--- src/rtl/seg_scan_ctrl.sv ---
// rtl/seg_scan_ctrl.sv - seven-segment digit scan controller with tear-free content buffering
// Outputs are registered from next-state so digit_sel and hex_code change on the same edge.
module seg_scan_ctrl #(
  parameter int NUM_DIGITS   = 4,
  parameter int REFRESH_DIV  = 50000,
  parameter int BLANK_CYCLES = 2
) (
  input  logic                    clk,
  input  logic                    rst,
  input  logic                    enable,
  input  logic                    load,
  input  logic [4*NUM_DIGITS-1:0] value_in,
  input  logic [1:0]              mode_in,
  output logic [3:0]              hex_code,
  output logic [NUM_DIGITS-1:0]   digit_sel,
  output logic                    scan_done
);

  localparam int CNT_MAX = (REFRESH_DIV > BLANK_CYCLES) ? REFRESH_DIV : BLANK_CYCLES;
  localparam int CNT_W   = (CNT_MAX > 1) ? $clog2(CNT_MAX) : 1;
  localparam int IDX_W   = $clog2(NUM_DIGITS);

  localparam logic [CNT_W-1:0] SHOW_LAST  = CNT_W'(REFRESH_DIV - 1);
  localparam logic [CNT_W-1:0] BLANK_LAST = CNT_W'(BLANK_CYCLES - 1);
  localparam logic [IDX_W-1:0] IDX_LAST   = IDX_W'(NUM_DIGITS - 1);

  localparam logic [1:0] S_IDLE  = 2'd0;
  localparam logic [1:0] S_SHOW  = 2'd1;
  localparam logic [1:0] S_BLANK = 2'd2;

  localparam logic [1:0] MODE_HEX  = 2'b00;
  localparam logic [1:0] MODE_PASS = 2'b01;
  localparam logic [1:0] MODE_FAIL = 2'b10;

  logic [1:0]              state_q, state_d;
  logic [IDX_W-1:0]        idx_q, idx_d;
  logic [CNT_W-1:0]        cnt_q, cnt_d;
  logic [4*NUM_DIGITS-1:0] act_val_q, act_val_d;
  logic [1:0]              act_mode_q, act_mode_d;
  logic [4*NUM_DIGITS-1:0] pend_val_q, pend_val_d;
  logic [1:0]              pend_mode_q, pend_mode_d;
  logic                    pend_flag_q, pend_flag_d;
  logic [3:0]              hex_code_q, hex_code_d;
  logic [NUM_DIGITS-1:0]   digit_sel_q, digit_sel_d;
  logic                    scan_done_q, scan_done_d;
  logic                    copy;

  // Fixed words are stored digit 3..0 as nibbles 3..0; digits above 3 always show a dash.
  function automatic logic [3:0] digit_code(input logic [1:0]              mode,
                                            input logic [4*NUM_DIGITS-1:0] val,
                                            input logic [IDX_W-1:0]        i);
    logic [15:0] word;
    logic [3:0]  pos;
    logic [3:0]  code;
    pos = 4'(i);
    case (mode)
      MODE_PASS: word = 16'hBACC;
      MODE_FAIL: word = 16'hDA1E;
      default:   word = 16'hFFFF;
    endcase
    if (mode == MODE_HEX) begin
      code = val[{i, 2'b00} +: 4];
    end else if (pos > 4'd3) begin
      code = 4'hF;
    end else begin
      code = word[{pos[1:0], 2'b00} +: 4];
    end
    return code;
  endfunction

  always_comb begin
    state_d = state_q;
    idx_d   = idx_q;
    cnt_d   = cnt_q;
    if (!enable) begin
      state_d = S_IDLE;
      idx_d   = '0;
      cnt_d   = '0;
    end else begin
      case (state_q)
        S_IDLE: begin
          state_d = S_SHOW;
          idx_d   = '0;
          cnt_d   = '0;
        end
        S_SHOW: begin
          if (cnt_q == SHOW_LAST) begin
            state_d = S_BLANK;
            cnt_d   = '0;
          end else begin
            cnt_d = cnt_q + CNT_W'(1);
          end
        end
        S_BLANK: begin
          if (cnt_q == BLANK_LAST) begin
            state_d = S_SHOW;
            cnt_d   = '0;
            idx_d   = (idx_q == IDX_LAST) ? '0 : idx_q + IDX_W'(1);
          end else begin
            cnt_d = cnt_q + CNT_W'(1);
          end
        end
        default: begin
          state_d = S_IDLE;
          idx_d   = '0;
          cnt_d   = '0;
        end
      endcase
    end
  end

  // A load coinciding with a copy bypasses pending so the newest content is never lost.
  always_comb begin
    copy        = scan_done_q || (state_q == S_IDLE);
    act_val_d   = act_val_q;
    act_mode_d  = act_mode_q;
    pend_val_d  = pend_val_q;
    pend_mode_d = pend_mode_q;
    pend_flag_d = pend_flag_q;
    if (load) begin
      pend_val_d  = value_in;
      pend_mode_d = mode_in;
    end
    if (copy) begin
      if (load) begin
        act_val_d  = value_in;
        act_mode_d = mode_in;
      end else if (pend_flag_q) begin
        act_val_d  = pend_val_q;
        act_mode_d = pend_mode_q;
      end
      pend_flag_d = 1'b0;
    end else if (load) begin
      pend_flag_d = 1'b1;
    end
  end

  always_comb begin
    digit_sel_d = '0;
    hex_code_d  = hex_code_q;
    if (state_d == S_SHOW) begin
      digit_sel_d = NUM_DIGITS'(1) << idx_d;
      hex_code_d  = digit_code(act_mode_d, act_val_d, idx_d);
    end
    scan_done_d = (state_d == S_BLANK) && (idx_d == IDX_LAST) && (cnt_d == BLANK_LAST);
  end

  always_ff @(posedge clk or posedge rst) begin
    if (rst) begin
      state_q     <= S_IDLE;
      idx_q       <= '0;
      cnt_q       <= '0;
      act_val_q   <= '0;
      act_mode_q  <= MODE_HEX;
      pend_val_q  <= '0;
      pend_mode_q <= MODE_HEX;
      pend_flag_q <= 1'b0;
      hex_code_q  <= '0;
      digit_sel_q <= '0;
      scan_done_q <= 1'b0;
    end else begin
      state_q     <= state_d;
      idx_q       <= idx_d;
      cnt_q       <= cnt_d;
      act_val_q   <= act_val_d;
      act_mode_q  <= act_mode_d;
      pend_val_q  <= pend_val_d;
      pend_mode_q <= pend_mode_d;
      pend_flag_q <= pend_flag_d;
      hex_code_q  <= hex_code_d;
      digit_sel_q <= digit_sel_d;
      scan_done_q <= scan_done_d;
    end
  end

  assign hex_code  = hex_code_q;
  assign digit_sel = digit_sel_q;
  assign scan_done = scan_done_q;

endmodule

--- config.mk ---
export PLATFORM = asap7
export DESIGN_NAME = seg_scan_ctrl
export DESIGN_NICKNAME = d
export VERILOG_FILES = /design/src/rtl/seg_scan_ctrl.sv
export SDC_FILE = /design/constraint.sdc
export NUM_CORES = 1
export LEC_CHECK = 0
export BUFFER_PORTS_ARGS = -buffer_cell BUFx2_ASAP7_75t_R
export CORE_MARGIN = 1
export CORE_UTILIZATION = 45
export CORNER = TC
export CTS_CLUSTER_SIZE = 14
export DETAILED_ROUTE_END_ITERATION = 10
export GPL_TIMING_DRIVEN = 0
export MAX_ROUTING_LAYER = M5
export PLACE_DENSITY_LB_ADDON = 0.1
export REMOVE_ABC_BUFFERS = 1
export SYNTH_ARGS = -nofsm -noshare
export SYNTH_HDL_FRONTEND = slang
export SYNTH_SLANG_ARGS = --single-unit
--- constraint.sdc ---
# times in ps, capacitances in fF
create_clock -name clk -period 480 [get_ports clk]
set_input_delay 0 -clock clk [delete_from_list [all_inputs] [get_ports clk]]
set_output_delay 0 -clock clk [all_outputs]
set_load 5 [all_outputs]
==> impl_results.md <==
- Final ANT Viol Nets: 0
- Final hold vios: 0
- Hpwl dp: 575.3 um
- Most frequent cells in the layout: 105 x BUFx2, 66 x DFFASRHQNx1, 66 x TIEHIx1
- Crit path cell chain: OR4x2 > OR5x1 > OR3x2 > OR4x1 > OR3x1 > XNOR2x1 > AND5x1 > AND5x1
- Setup crit end kind: flip-flop
- Total Routing Usage GR: a little under a tenth
- Post-layout net count: slightly below 500
- Final WL: 850 um
- Clock sink count: 66
- CTS tree: built
- Finish-stage setup viols: 0
- Largest net degree at the start of global routing: 38
- RSZ-0062 raised after global routing: no
- Critical Path Start: cnt_q[3]
- IR drop worst, VDD: 2.278 mV
- Adder-Cell Fraction of Synth Area: less than 1%
- Post-DR vias/cell: ~6
- Routability cong.: ~0.52
- Rel. slew slack: between 70 and 80%
- Compound-Gate Fraction of Synth Area: between 10% and 20%
- Die ar.: 149.9 um^2
- Final routed DRC violation total: 0
- TritonCTS Buffers: 9
- Die H: 12.25 um
- Slew @ Worst Pin: 90.62 ps
- Global-route wire length before repair: 1.456 mm
- Leak pwr: ~42 nW
- Clock transition at path regs: 33 ps
- CP Max Fanout: 6
- Worst Path Required: between 500 and 600 ps
- Slowest CP cell: DFFASRHQNx1
- Starting Density: 46.33%
- R2R cell count: 8
- Area grow syn2layout: 30.03%
- Largest family of logic cells by synthesized area: simple AND/OR/NAND/NOR gates
- CTS H-tree depth: 3
- Iter 0 DRT Violations: 64
- Pwr Density: 5242 nW/um^2
- RR Startpoint: cnt_q[3]
- Root buffer cell: BUFx2
- Crit. path cell count: 8
- Vias in the first global route: 3242
- Chip Width: 12.25 um
- Setup_tns: 0 ps
- CP dominant cell by count: AND5x1
- Core Box Area: roughly 100 um^2
- Commonest non-fill, non-tap cell in the layout: BUFx2
- Register area share after synthesis: 52.96%
- Fmax: 2.129 GHz
- Maxcap violations: 0
- I/O Pins: 31
- Final non-filler cell total: 549
- Critical path type: flip-flop to flip-flop
- Yosys cell types: 31
- Gr ovfl total: 0
- Final Critical Period: roughly 470 ps
- CTS max path bufs: 2
- # rows: 37
- Worst setup SP type: flip-flop
- Crit-path leading delay family: simple AND/OR/NAND/NOR gates
- Placed cell count: 462
- IO buf count: 30
- Yosys reg bits: 66
- HP Start: value_in[15]
- 1st-pass router iterations: 4
- Outcome: complete, no violations
- DR vias: 3344
- Worst skew pair latency: 62 ps
- CP arrival: ~510 ps
- Post-synthesis xor/xnor area fraction: between 2 and 3%
- Class of the worst hold path: input pin to flip-flop
- Simple-gate area share of the yosys netlist: 22.07%
- Avg Inst Size Synth: 0.1554 um^2
- Synthesized area: 47.24 um^2
- Clock skew: roughly 6.4 ps
- Drt wl/cell: 1.548 um
- Slowest Stage Delay on Critical Path: 71 ps
- Count of final max-slew check failures: 0
- WHS Path Cells: 5
- CP Buf/Inv Count: 0
- YS warnings: 1
- Inserted Diodes: 0
- Synth Instances: around 300
- Fraction of layout cells with a size suffix above 1: 37.47%
- Fin crit share: 97.83%
[path summary, 6_finish.rpt]
path / slack (ps) / to
max: 10 / scan_done
min: 6 / pend_val_q[15]
max reg2reg: 10 / scan_done
min reg2reg: 57 / hex_code[2]
max in group asynchronous: 429 / hex_code[0]
min in group asynchronous: 9 / pend_val_q[15]
[worst reg2reg max path, delay by kind of cell, from the launching register on]
| family | cells | stage delay, ps |
|---|---|---|
| xor+xnor | 1 | 20 |
| flops | 1 | 71 |
| simple gates | 7 | 359 |
[per-layer routing]
| layer | wire length (um) | share of wire [%] | global-route usage, % | vias up |
|---|---|---|---|---|
| M5 | 21 | 2.5 | 1.990 | 0 |
| M6 | 0 | 0 | - | 0 |
| M3 | 421 | 50 | 14.90 | 127 |
| M7 | 0 | 0 | - | - |
| M1 | - | - | - | 1301 |
| M4 | 53 | 6.2 | 2.326 | 22 |
| M2 | 353 | 42 | 16.78 | 1894 |
[where the power goes]
part	internal, mW	leakage, nW	switching (mW)
clock	0.0479	1.68	0.0549
combinational	0.0380	29.4	0.0390
sequential	0.135	11.0	0.00691
total	0.221	42.1	0.101
[sequential cells by signal, summed over array words and instances (netlist names)]
name         flops
act_val_q       16
cnt_q           16
pend_val_q      16
digit_sel        4
hex_code         4
act_mode_q       2
idx_q            2
pend_mode_q      2
state_q          2
pend_flag_q      1
scan_done        1
[repair_timing]
item,CTS,global route
hold endpoints to repair,112,1
setup endpoints to repair,1,2
setup buffers,4,2
resized for setup,2,1
hold buffers,63,1
pin swaps,0,0
[through the flow]
stage	setup slack, ps	util, %	power [mW]	hold WS, ps	instance area (um^2)
after detailed placement	-9.573	53.28	0.2113	18.83	54.33
after floorplan	-7.248	-	0.1971	1.626	48.92
after CTS	2.171	59.59	0.3221	0.1296	60.75
after global placement	-86.20	52.24	0.2081	28.19	53.26
after global routing	0.4644	60.25	0.3330	2.002	61.43
final	10.40	60.25	0.3220	6.155	61.43
[cell usage after synthesis]
library cell / n / area share [%]
DFFASRHQNx1: 66 / 53
NAND2x1: 29 / 5.4
NOR2x1: 27 / 5.0
INVx1: 24 / 2.2
OA21x2: 24 / 5.2
AND3x1: 23 / 4.3
AO21x1: 22 / 4.1
BUFx2: 14 / 2.2
OAI21x1: 9 / 2.2
OA211x2: 8 / 2.0
OR3x1: 7 / 1.3
OR2x2: 6 / 1.1
XOR2x2: 6 / 2.0
AND4x1: 5 / 1.1
AOI21x1: 5 / 1.2
OR4x1: 5 / 1.1
AND2x2: 4 / 0.74
AND5x1: 4 / 0.99
AOI211x1: 2 / 0.74
AOI22x1: 2 / 0.62
OR5x1: 2 / 0.49
AND2x4: 1 / 0.31
AO31x2: 1 / 0.49
BUFx6f: 1 / 0.31
MAJx2: 1 / 0.28
NOR3x1: 1 / 0.34
OA22x2: 1 / 0.31
OAI22x1: 1 / 0.31
TIEHIx1: 1 / 0.093
XNOR2x1: 1 / 0.37
XNOR2x2: 1 / 0.34
[area by class of cell]
cell class / instances / area (um^2)
clock inverter: 1 / 0.07290
tie: 66 / 2.887
fill: 554 / 40.53
tap: 74 / 2.158
clock buffer: 14 / 1.385
multi-input combinational: 198 / 19.99
inverter: 24 / 1.079
timing repair buffer: 106 / 8.835
sequential: 66 / 25.02
[cell families after synthesis]
logic type | count (synthesis)
AND/OR/NAND/NOR | 114
AO/OA/AOI/OAI | 75
flip-flops | 66
buffers and inverters | 39
other | 1
adder cells (fa/ha/maj) | 1
XOR/XNOR | 8
Power figures use the tool's default switching activity.
